[config.mk]
export PLATFORM = ihp-sg13g2
export DESIGN_NAME = dmem_port_arbiter
export DESIGN_NICKNAME = d
export VERILOG_FILES = /design/src/rtl/dmem_port_arbiter.sv
export SDC_FILE = /design/constraint.sdc
export NUM_CORES = 1
export LEC_CHECK = 0
export ABC_CLOCK_PERIOD_IN_PS = 1250
export BUFFER_PORTS_ARGS = -buffer_cell sg13g2_buf_2
export CAP_MARGIN = 15
export CORE_MARGIN = 20
export CORE_UTILIZATION = 40
export CTS_CLUSTER_SIZE = 8
export DETAILED_ROUTE_END_ITERATION = 6
export PLACE_DENSITY_LB_ADDON = 0.1
export SLEW_MARGIN = 20
export SYNTH_ARGS = -nofsm -noshare
export SYNTH_HDL_FRONTEND = slang
export SYNTH_SLANG_ARGS = --single-unit
[constraint.sdc]
create_clock -name clock -period 1.25 [get_ports clock]
set_clock_uncertainty 0.2 [all_clocks]
set_input_delay 0.1875 -clock clock [delete_from_list [all_inputs] [get_ports clock]]
set_output_delay 0.1875 -clock clock [all_outputs]
set_load 0.02 [all_outputs]
[src/rtl/dmem_port_arbiter.sv]
// dmem_port_arbiter: shares one data-memory port between the core MEM stage and a debug/loader port
// Optional build macro DMEM_ARB_FAIRNESS_EN enables the debug anti-starvation wait counter.
module dmem_port_arbiter #(
   parameter int MAX_WAIT = 8,
   parameter int MAX_LOCK = 4
) (
   input  logic        clock,
   input  logic        reset,
   input  logic        core_req,
   input  logic        core_we,
   input  logic [63:0] core_addr,
   input  logic [63:0] core_wdata,
   output logic [63:0] core_rdata,
   output logic        core_stall,
   input  logic        dbg_req,
   input  logic        dbg_we,
   input  logic        dbg_lock,
   input  logic [63:0] dbg_addr,
   input  logic [63:0] dbg_wdata,
   output logic        dbg_gnt,
   output logic [63:0] dbg_rdata,
   output logic        dbg_rvalid,
   output logic [63:0] mem_addr,
   output logic [63:0] mem_wdata,
   output logic        mem_write,
   output logic        mem_read,
   input  logic [63:0] mem_rdata
);
   typedef enum logic {ARB_IDLE, ARB_LOCK} state_t;
   state_t      r_state;
   state_t      w_next;
   logic [7:0]  r_lock_cnt;
   logic        w_fair;
   logic        w_dbg_win;
   logic [63:0] r_dbg_rdata;
   logic        r_dbg_rvalid;

`ifdef DMEM_ARB_FAIRNESS_EN
   logic [7:0] r_wait_cnt;
   assign w_fair = r_wait_cnt == 8'(MAX_WAIT);
   // count consecutive denied debug cycles, saturating at the forcing threshold
   always_ff @(posedge clock)
      if (reset || w_dbg_win || !dbg_req) r_wait_cnt <= '0;
      else if (!w_fair) r_wait_cnt <= r_wait_cnt + 8'd1;
`else
   assign w_fair = 1'b0;
`endif

   assign w_dbg_win = dbg_req & (!core_req | (r_state == ARB_LOCK && r_lock_cnt < 8'(MAX_LOCK)) | w_fair);

   // arbitration state register
   always_ff @(posedge clock)
      if (reset) r_state <= ARB_IDLE;
      else r_state <= w_next;

   // lock is held only while debug keeps winning with dbg_lock set; any denial (forced core slot) drops it
   always_comb w_next = (w_dbg_win && dbg_lock) ? ARB_LOCK : ARB_IDLE;

   // memory mux and handshake outputs; core traffic passes straight through when it owns the port
   always_comb begin
      dbg_gnt    = w_dbg_win;
      core_stall = core_req & w_dbg_win;
      core_rdata = mem_rdata;
      mem_addr   = w_dbg_win ? dbg_addr : core_req ? core_addr : '0;
      mem_wdata  = w_dbg_win ? dbg_wdata : core_req ? core_wdata : '0;
      mem_write  = w_dbg_win ? dbg_we : core_req & core_we;
      mem_read   = w_dbg_win ? !dbg_we : core_req & !core_we;
   end

   // locked beats taken against a requesting core, reset whenever the lock is released
   always_ff @(posedge clock)
      if (reset || w_next == ARB_IDLE) r_lock_cnt <= '0;
      else if (r_state == ARB_LOCK && w_dbg_win && core_req) r_lock_cnt <= r_lock_cnt + 8'd1;

   // capture debug read data one cycle after the granted beat
   always_ff @(posedge clock)
      if (reset) begin
         r_dbg_rdata  <= '0;
         r_dbg_rvalid <= 1'b0;
      end else begin
         r_dbg_rvalid <= w_dbg_win & !dbg_we;
         if (w_dbg_win && !dbg_we) r_dbg_rdata <= mem_rdata;
      end

   assign dbg_rdata  = r_dbg_rdata;
   assign dbg_rvalid = r_dbg_rvalid;
endmodule

# [After elaboration in Yosys (flattened, before gate mapping)]
# Cells that the tools add are included.
[totals] reg_bits=74 in_bits=327 output_inout_bits=261 word_cells=29
[classes] n_addsub=1 magnitude_cmp=1 n_mux=7 bitwise_logic=7 n_reduce_logical=9
[op_table] operator="64-bit 2-to-1 mux" count=4
[op_table] operator="8-bit by 1-bit adder with 8-bit output (second input constant)" count=1
[op_table] operator="8-bit by 3-bit < comparator with 1-bit output (second input constant)" count=1
[op_table] operator="1-bit AND" count=5
[op_table] operator="1-bit logical AND" count=5
[op_table] operator="1-bit zero test" count=3
[op_table] operator="1-bit 2-to-1 mux" count=3
[op_table] operator="1-bit logical OR" count=1
[op_table] operator="1-bit NOT" count=1
[op_table] operator="1-bit bitwise OR" count=1

# [Logic depth before layout (Yosys ltp)]
# Gate-level depths: netlist (run 1).
[depth] ltp_word=8 mapped_depth=8 depth_no_buf=5

# [Least setup slack after synthesis (run 1)]
# OpenSTA, ideal clock, no wires.
[synth_timing] path_type="flip-flop to output port" from="register r_lock_cnt[7]" to="output port mem_addr[36]" t_arrival_ps=1068 slack_ps=-205 stages_incl_launch_ff=9 n_path_buf=4 cell_sequence="dfrbpq_1 > nor4_2 > and4_1 > buf_2 > nor2_2 > buf_8 > buf_16 > buf_16 > o21ai_1"
[synth_between] elab_chain_cells=5
[synth_lines] item="from (decl)" line_no="32" rtl="logic [7:0] r_lock_cnt;"
[synth_lines] item="from (signal assigned)" line_no="73" rtl="else if (r_state == ARB_LOCK && w_dbg_win && core_req) r_lock_cnt <= r_lock_cnt + 8'd1;"
[synth_lines] item="8-bit by 3-bit < comparator with 1-bit output" line_no="49" rtl="assign w_dbg_win = dbg_req & (!core_req | (r_state == ARB_LOCK && r_lock_cnt < 8'(MAX_LOCK)) | w_fair);"
[synth_lines] item="1-bit logical AND" line_no="49"
[synth_lines] item="1-bit bitwise OR" line_no="49"
[synth_lines] item="1-bit AND" line_no="49"
[synth_lines] item="64-bit 2-to-1 mux" line_no="64" rtl="mem_addr = w_dbg_win ? dbg_addr : core_req ? core_addr : '0;"
[synth_lines] item="to (decl)" line_no="23" rtl="output logic [63:0] mem_addr,"
# No other way between the ends.

# [Final worst setup path (run 1)]
[layout_timing] from="register r_lock_cnt[2]" to="output port mem_wdata[55]"
[layout_between] elab_chain_cells=5
[layout_lines] item="8-bit by 3-bit < comparator with 1-bit output" line_no="49"
[layout_lines] item="1-bit logical AND" line_no="49"
[layout_lines] item="1-bit bitwise OR" line_no="49"
[layout_lines] item="1-bit AND" line_no="49"
[layout_lines] item="64-bit 2-to-1 mux" line_no="65" rtl="mem_wdata = w_dbg_win ? dbg_wdata : core_req ? core_wdata : '0;"
[layout_lines] item="to (decl)" line_no="24" rtl="output logic [63:0] mem_wdata,"
# No other way between the ends.

==> results.ini, run 1 <==
[sta]
finalWorstPathRequiredPeriod_ps=1860
drv_slew=0
relSlewSlack=0.923
setup_viol=201
rsz0062_at_grt=true
post-route-period-util=1.48
clock.fmax_mhz=539
tightestPinTransition_ps=193
hold_viol_final=0
finalWorstSetupSlack_ps=-606
drv_fanout=1

[critical_path]
crit_chain=nor4_2 -> and4_1 -> nor2_2 -> buf_8 -> buf_8 -> buf_8 -> o21ai_1 -> buf_2
worst-path-buf-inv=4
crit_family=simple AND/OR/NAND/NOR gates
cp-start-kind=register
path_max_fanout=7
cp_num_cells=8
cp.arrival_ps=1470
critPathSlowestCell=and4_1
reg2reg_slack_ps=-250
cp.required_ps=860
crit_path_frequent_cell=buf_8
endpoint_kind=output port
r2r-end=r_lock_cnt[2]
rr_startpoint=r_lock_cnt[2]
startpoint=r_lock_cnt[2]
path_class=register to output port
critPathMaxStageDelay_ps=200
reg2regPathDepth=7
crit_end=mem_wdata[55]

[drt]
dr_wl_metal4_um=2960
vias=10200
highest_layer=Metal5
wl_per_cell_um=30.9
wl_metal3_um=26100
vias_per_cell=5.58
ant_nets=0
drt-pass1-iter-count=5
drc=0
finalWirelength_um=56500
drt_iter0_markers=658
metal2Wirelength_um=27200

[layout]
multi_input_area_um2=6240
area_growth_pct=73.9
layout-drive-gt1-share=0.405
n_antenna_cell=0
fillers=1473
layout.area.seq_um2=3630
nets=2149

[logic_synthesis]
synth_area_um2=12300
ys.flop_type=dfrbpq_1
synth_cells=1045
yosysUniqueCellTypes=27
ys_top_cells_by_area=dfrbpq_1 29%, nand3_1 24%, o21ai_1 9.6%
synth_top_area_frac=0.294
ys_ff_latch=74
yosysMostFrequentCell=nand3_1
seq_area_frac_synth=0.294
yosysWarnings=1
synth_common_cells=322 x nand3_1, 132 x inv_1, 130 x o21ai_1
synth_area_leader_cell=dfrbpq_1
syn_avg_cell_area_um2=11.8

[die]
die_w_um=216
die_h_um=216
die-area_um2=46500
io_pins=588
tap_cells=0
start_util=0.414
num_rows=45
core-area_um2=29800

[clock_tree]
cts_tree=done
clock_path_buffers=2
htree_levels=4
cts-root-buf=buf_8
clkSlewWorstSetupHoldPaths_ps=30
cts_buffers=17
clock_latency_ps=290
numClockSinks=74

[grt]
grt_max_degree=17
antenna_found_initial=0
globalRouteTotalUtil=0.153
grt_pass1_vias=9778
grt_remaining_overflow=0
grt_first_pass_wirelength_um=77400

[power]
leakage_nw=724
power.density_nw_per_um2=400
vdd_drop_max_v=0.00995
p_total_w=0.00858

[run_status]
outcome=finished, violations left
violations=fanout limit, setup timing

[place]
port_buffers=587
dp_hpwl_um=46200
dp_slack_ps=-376
gp_congestion=0.755

[min_path]
holdCritPathClass=primary input to register

[job]
drv_cap=0

[metrics by stage]
| stage | instance area [um2] | utilization | TNS (ps) | hold slack, ps | cells |
|---|---|---|---|---|---|
| after detailed placement | 18400 | 0.616 | -39280 | 123 | 1727 |
| after global routing | 21400 | 0.719 | -98150 | 16.4 | 1826 |
| after CTS | 20900 | 0.701 | -75370 | 5.65 | 1823 |
| after global placement | 18300 | 0.616 | -34000 | 110 | 1725 |
| after floorplan | 12900 | - | -19890 | 54.5 | 1118 |
| final | 21400 | 0.719 | -85990 | 12.5 | 1826 |
[worst min-delay path: cells and delay by family]
kind,cells,cell delay [ps]
simple gates,1,60
compound gates,2,150
buf+inv,1,70
[placed cells by master (no fill, tap or decap), types with 32 or more instances in the layout]
cell	instances
o21ai_1	130
or2_1	64
buf_2	619
nand3_1	322
buf_16	32
nor2b_1	64
tiehi	74
inv_1	137
buf_8	52
dlygate4sd3_1	64
dfrbpq_1	72
buf_1	77
a22oi_1	64
[cell families after synthesis]
group / after synthesis / synth area share
xor+xnor: 2 / 0.00236
compound gates: 196 / 0.154
buf+inv: 300 / 0.200
simple gates: 472 / 0.349
flops: 74 / 0.294
other cells: 1 / 0.000589
[where the power goes]
group / internal, W / switching (W)
clock: 0.00193 / 0.000860
combinational: 0.00114 / 0.00122
sequential: 0.00338 / 0.0000637
total: 0.00644 / 0.00214
[what timing repair did]
item,CTS,global route
resized for setup,76,71
setup buffers,9,9
gates cloned,0,0
pin swaps,21,73
setup endpoints to repair,200,201
hold endpoints to repair,64,0
hold buffers,64,0
[flip-flops by register name (all words and copies together) (netlist names)]
signal	count
dbg_rdata	64
dbg_rvalid	1
r_lock_cnt	8
r_state	1
[worst min-delay path by stage]
stage,start,endpoint,slack (ps),cells after the start
after floorplan,r_lock_cnt[6],r_lock_cnt[6],50,1
after global placement,r_lock_cnt[1],r_lock_cnt[2],110,2
after detailed placement,dbg_rdata[33],dbg_rdata[33],120,2
after CTS,dbg_lock,r_lock_cnt[6],6,4
after global routing,dbg_lock,r_lock_cnt[0],20,4
final,dbg_lock,r_lock_cnt[2],10,4
[cell type report]
type                       count  area share
tie                           74      0.0251
clock buffer                  17      0.0350
inverter                     132      0.0336
sequential                    74       0.169
multi-input combinational    670       0.291
timing repair buffer         853       0.444
clock inverter                 6     0.00152
[metal layers]
layer,track usage,vias to the layer above
Metal3,0.254,406
Metal5,0.00190,-
Metal1,-,5008
Metal2,0.362,4770
Metal4,0.00682,10
Note: power is estimated with default switching activity, not from simulation.
==> inputs of run 2 (changes only) <==
HOLD_SLACK_MARGIN = 0.1   (was not set)
==> run 2 against run 1 <==
  * Hold slack better by 110 ps
  * Flip-flop and latch count stayed put
  * Via count is 0.35% higher
  * Setup slack worse by 2.5 ps
  * Largest cell class unchanged
  * Combinational power hardly changed
  * Clock power hardly changed
  * Sequential power hardly changed
  * Global-route usage is 0.053 points higher
  * Sequential share of layout area hardly changed
  * Critical endpoint unchanged
  * Non-clock buffer count is 3 higher
  * The run still ends with fanout limit, setup timing unresolved
  * Critical path depth stayed put
==> results.ini, run 2 (synthesized netlist as in run 1, its figures left out) <==
[critical_path]
r2r-end=r_lock_cnt[2]  ; unchanged
cp.arrival_ps=1470  ; about the same
path_max_fanout=7  ; unchanged
startpoint=r_lock_cnt[2]  ; unchanged
endpoint_kind=output port  ; unchanged
reg2regPathDepth=7  ; unchanged
cp.required_ps=860  ; about the same
path_class=register to output port  ; unchanged
rr_startpoint=r_lock_cnt[2]  ; unchanged
reg2reg_slack_ps=-240  ; was -250 ps
cp-start-kind=register  ; unchanged

[layout]
layout.area.seq_um2=3630  ; unchanged
area_growth_pct=74.1  ; was 73.9%
n_antenna_cell=0  ; unchanged
final_common_cell=buf_2  ; unchanged
multi_input_area_um2=6240  ; unchanged
fillers=1466  ; was 1473
largest_reg_flops=64  ; unchanged
post-route-util=0.720  ; was 0.719
final_cell_mix=619 x buf_2, 322 x nand3_1, 137 x inv_1  ; unchanged
fin_area_um2=21500  ; was 21400 um2
nets=2152  ; was 2149
layout-drive-gt1-share=0.405  ; about the same

[grt]
grt_remaining_overflow=0  ; unchanged
globalRouteTotalUtil=0.154  ; was 0.153
grt_max_degree=17  ; unchanged
grt_pass1_vias=9804  ; was 9778
antenna_found_initial=0  ; unchanged
grt_first_pass_wirelength_um=77600  ; was 77400 um

[clock_tree]
cts-root-buf=buf_8  ; unchanged
clkSlewWorstSetupHoldPaths_ps=30  ; about the same
cts_tree=done  ; unchanged
clock_path_buffers=2  ; unchanged
cts_buffers=17  ; unchanged
htree_levels=4  ; unchanged
numClockSinks=74  ; unchanged
clock_latency_ps=290  ; about the same

[min_path]
holdCritPathClass=primary input to register  ; unchanged
hold_start=reset  ; was dbg_lock
whs_path_depth=5  ; was 4
min_to=dbg_rdata[29]  ; was r_lock_cnt[2]

[die]
start_util=0.414  ; unchanged
die_h_um=216  ; unchanged
die-area_um2=46500  ; unchanged
core-area_um2=29800  ; unchanged
die_w_um=216  ; unchanged
num_rows=45  ; unchanged
io_pins=588  ; unchanged
tap_cells=0  ; unchanged

[sta]
tightestPinTransition_ps=194  ; was 193 ps
drv_slew=0  ; unchanged
relSlewSlack=0.923  ; about the same
finalWorstPathRequiredPeriod_ps=1860  ; about the same
drv_fanout=1  ; unchanged
setup_viol=201  ; unchanged
finalWorstSetupSlack_ps=-608  ; was -606 ps
clock.fmax_mhz=538  ; was 539 MHz
hold_viol_final=0  ; unchanged
rsz0062_at_grt=true  ; unchanged
post-route-period-util=1.49  ; was 1.48

[power]
power.density_nw_per_um2=400  ; about the same
p_total_w=0.00858  ; about the same
vdd_drop_max_v=0.0219  ; was 0.00995 V
leakage_nw=725  ; was 724 nW

[drt]
drc=0  ; unchanged
vias_per_cell=5.59  ; was 5.58
finalWirelength_um=56700  ; was 56500 um
drt_iter0_markers=698  ; was 658
ant_nets=0  ; unchanged
wl_per_cell_um=31.0  ; was 30.9 um
vias=10200  ; about the same
dr_wl_metal4_um=2970  ; was 2960 um
metal2Wirelength_um=27400  ; was 27200 um
wl_metal3_um=26100  ; about the same
drt-pass1-iter-count=4  ; was 5

[run_status]
outcome=finished, violations left  ; unchanged
violations=fanout limit, setup timing  ; unchanged

[place]
gp_congestion=0.755  ; unchanged
dpl_cell_area_um2=18400  ; unchanged
dp_hpwl_um=46200  ; unchanged
dp_slack_ps=-376  ; unchanged
port_buffers=587  ; unchanged

[job]
drv_cap=0  ; unchanged

## run 2: changes by cell type in the layout (fill, tap and decap cells not counted)
cell / change
buf_16: -1
buf_4: +1
dlygate4sd3_1: +3
## run 2: worst max-delay path by stage
stage	end	depth (start not counted)
after floorplan	mem_addr[36]	8
after global placement	dbg_rdata[31]	7
after detailed placement	mem_addr[44]	8
after CTS	mem_wdata[28]	7
after global routing	mem_wdata[61]	7
final	mem_wdata[55]	8
## run 2: worst max-delay path, cell delays in order, from the launching register on
cell,delay [ps]
dfrbpq_2,180
nor4_2,190
and4_1,210
nor2_2,80
buf_8,100
buf_8,90
buf_8,80
o21ai_1,120
buf_2,130
## run 2: per-layer routing
layer | vias up | track usage | part of all wire
Metal1 | 5017 | - | -
Metal2 | 4795 | 0.364 | 0.48
Metal3 | 408 | 0.254 | 0.46
Metal4 | 10 | 0.00711 | 0.052
Metal5 | - | 0.00190 | 0.0038
## run 2: power by group
part	internal, W	switching [W]	total [W]
logic	0.00114	0.00122	0.00236
clock network	0.00193	0.000858	0.00279
registers	0.00338	0.0000640	0.00344
## run 2: repair_timing
action / 4_1_cts / 5_1_grt
hold buffers: 67 / 0
endpoints found under the hold margin: 73 / 0
gates resized for setup: 76 / 69
setup endpoints to repair: 200 / 201
pin swaps: 21 / 71
setup buffers: 9 / 9
## run 2: final cells by class
type	instances	share of cell area
timing repair buffer	856	0.445
inverter	132	0.0336
clock buffer	17	0.0349
multi-input combinational	670	0.291
sequential	74	0.169
clock inverter	6	0.00152
tie	74	0.0250
## run 2: per-stage QoR
stage | hold slack, ps | std cells | setup TNS [ps]
after floorplan | 54.5 | 1118 | -19890
after global placement | 110 | 1725 | -34000
after detailed placement | 123 | 1727 | -39280
after CTS | 105 | 1826 | -75370
after global routing | 126 | 1829 | -98140
final | 121 | 1829 | -86090
==> inputs of run 3 (changes only) <==
CAP_MARGIN = not set   (was 15)
CELL_PAD_IN_SITES_DETAIL_PLACEMENT = 1   (was not set)
CELL_PAD_IN_SITES_GLOBAL_PLACEMENT = 2   (was not set)
CORE_UTILIZATION = 20   (was 40)
CTS_CLUSTER_SIZE = 5   (was 8)
==> run 3 against run 2 <==
  * The flow still finishes with violations (fanout limit, setup timing)
  * Sequential power barely moved
  * Clock power about the same
  * Clock-buffer cell count stayed put
  * Flip-flop and latch count unchanged
  * First-iteration DRC count decreased by 43%
  * Non-clock buffer count is 2 higher
  * Combinational power grew 5%
  * Die area rose by 79%
  * Cell count is 0.11% higher
  * Global-route usage decreased by 5.9 points
  * Final area is 4.2% higher
  * Fmax increased by 2.4%
  * Highest routed layer is now Metal4
==> results.ini, run 3 (synthesized netlist as in run 1, its figures left out) <==
[sta]
drv_fanout=1  ; unchanged
finalWorstPathRequiredPeriod_ps=1810  ; was 1860 ps
worst_hold_slack_ps=104  ; was 121 ps
clock.fmax_mhz=551  ; was 538 MHz
rsz0062_at_grt=true  ; unchanged
hold_viol_final=0  ; unchanged
tightestPinTransition_ps=247  ; was 194 ps
drv_slew=0  ; unchanged
setup_viol=201  ; unchanged
finalWorstSetupSlack_ps=-564  ; was -608 ps
relSlewSlack=0.901  ; was 0.923
post-route-period-util=1.45  ; was 1.49

[clock_tree]
numClockSinks=74  ; unchanged
clock_path_buffers=2  ; unchanged
cts_tree=done  ; unchanged
htree_levels=4  ; unchanged
clock_latency_ps=290  ; about the same
cts_buffers=17  ; unchanged
clkSlewWorstSetupHoldPaths_ps=30  ; about the same
cts-root-buf=buf_8  ; unchanged

[grt]
globalRouteTotalUtil=0.0952  ; was 0.154
grt_remaining_overflow=0  ; unchanged
grt_pass1_vias=10500  ; was 9804
antenna_found_initial=0  ; unchanged
grt_first_pass_wirelength_um=87800  ; was 77600 um
grt_max_degree=17  ; unchanged

[run_status]
violations=fanout limit, setup timing  ; unchanged
outcome=finished, violations left  ; unchanged

[layout]
multi_input_area_um2=6250  ; was 6240 um2
fin_area_um2=22400  ; was 21500 um2
n_antenna_cell=0  ; unchanged
layout-drive-gt1-share=0.418  ; was 0.405
final_common_cell=buf_2  ; unchanged
nets=2154  ; was 2152
area_growth_pct=81.4  ; was 74.1%
largest_reg_flops=64  ; unchanged
layout.area.seq_um2=3630  ; about the same
fillers=4518  ; was 1466
final_cell_mix=618 x buf_2, 322 x nand3_1, 137 x inv_1  ; was 619 x buf_2, 322 x nand3_1, 137 x inv_1

[die]
core-area_um2=59900  ; was 29800 um2
die_w_um=288  ; was 216 um
start_util=0.206  ; was 0.414
io_pins=588  ; unchanged
die-area_um2=83100  ; was 46500 um2
num_rows=64  ; was 45
tap_cells=0  ; unchanged
die_h_um=288  ; was 216 um

[critical_path]
cp.arrival_ps=1430  ; was 1470 ps
r2r-end=dbg_rdata[35]  ; was r_lock_cnt[2]
cp.required_ps=860  ; about the same
endpoint_kind=output port  ; unchanged
path_max_fanout=8  ; was 7
path_class=register to output port  ; unchanged
rr_startpoint=r_lock_cnt[2]  ; unchanged
cp-start-kind=register  ; unchanged
reg2reg_slack_ps=-210  ; was -240 ps
reg2regPathDepth=9  ; was 7

[drt]
drt-pass1-iter-count=4  ; unchanged
vias=9545  ; was 10200
wl_metal3_um=28200  ; was 26100 um
drt_iter0_markers=395  ; was 698
wl_per_cell_um=34.3  ; was 31.0 um
ant_nets=0  ; unchanged
metal2Wirelength_um=34100  ; was 27400 um
vias_per_cell=5.21  ; was 5.59
dr_wl_metal4_um=515  ; was 2970 um
finalWirelength_um=62900  ; was 56700 um
drc=0  ; unchanged

[min_path]
holdCritPathClass=primary input to register  ; unchanged
hold_start=dbg_we  ; was reset
min_to=dbg_rdata[36]  ; was dbg_rdata[29]
whs_path_depth=5  ; unchanged

[power]
leakage_nw=2370  ; was 725 nW
vdd_drop_max_v=0.00681  ; was 0.0219 V
power.density_nw_per_um2=391  ; was 400 nW/um2

[job]
drv_cap=0  ; unchanged

[place]
dp_hpwl_um=53300  ; was 46200 um
port_buffers=587  ; unchanged
dp_slack_ps=-354  ; was -376 ps
dpl_cell_area_um2=18900  ; was 18400 um2
gp_congestion=0.669  ; was 0.755

-- run 3: cell types whose count changed in the layout (fill, tap and decap cells not counted) --
cell and change:
buf_1 -23, dlygate4sd2_1 +1, dfrbpq_1 -1, buf_16 +18, nor2_2 +1, nor2_1 -1
buf_2 -1, buf_8 +14, inv_8 +1, inv_2 -1, dfrbpq_2 +1, buf_4 -7
-- run 3: area by class of cell --
class | instances | share of cell area
Clock inverter | 6 | 0.00146
Multi-Input combinational cell | 670 | 0.279
Timing Repair Buffer | 858 | 0.466
Sequential cell | 74 | 0.162
Inverter | 132 | 0.0327
Tie cell | 74 | 0.0240
Clock buffer | 17 | 0.0335
-- run 3: how the worst max path moves through the flow --
stage | start | to | slack, ps | cells past startpoint
after CTS | r_lock_cnt[4] | mem_addr[49] | -540 | 7
final | r_lock_cnt[2] | mem_wdata[54] | -560 | 7
after floorplan | r_lock_cnt[4] | mem_addr[36] | -180 | 8
after global placement | dbg_req | dbg_rdata[12] | -230 | 8
after detailed placement | r_lock_cnt[4] | dbg_rdata[35] | -350 | 9
after global routing | r_lock_cnt[4] | mem_wdata[54] | -680 | 7
-- run 3: repair_timing --
action	in CTS	in global routing
gates resized for setup	95	57
setup buffers	10	7
cloned	0	0
endpoints found under the setup margin	197	206
pin swaps	24	67
endpoints found under the hold margin	73	0
hold buffers	68	0
-- run 3: critical path, cell delays in order (launching register included) --
cell and delay, ps:
dfrbpq_2 180, nor4_2 160, and4_1 200, nor2_2 120, buf_8 140, buf_16 90, o21ai_1 110, buf_2 130
-- run 3: per-stage QoR --
step / setup TNS, ps / power, W / instances / util
after detailed placement: -45200 / 0.00566 / 1727 / 0.315
final: -79050 / 0.00874 / 1831 / 0.373
after CTS: -76300 / 0.00879 / 1826 / 0.362
after floorplan: -19890 / 0.00450 / 1118 / -
after global placement: -35630 / 0.00564 / 1726 / 0.315
after global routing: -99060 / 0.00912 / 1831 / 0.373
-- run 3: report_power, final --
part / internal (W) / switching [W]
logic: 0.00123 / 0.00124
clock network: 0.00193 / 0.000889
registers: 0.00338 / 0.0000671
total: 0.00654 / 0.00220
-- run 3: per-layer routing --
layer,up-vias,global-route usage,share of wire
Metal1,5020,-,-
Metal5,-,0,0
Metal3,86,0.155,0.45
Metal2,4439,0.233,0.54
Metal4,0,0,0.0082
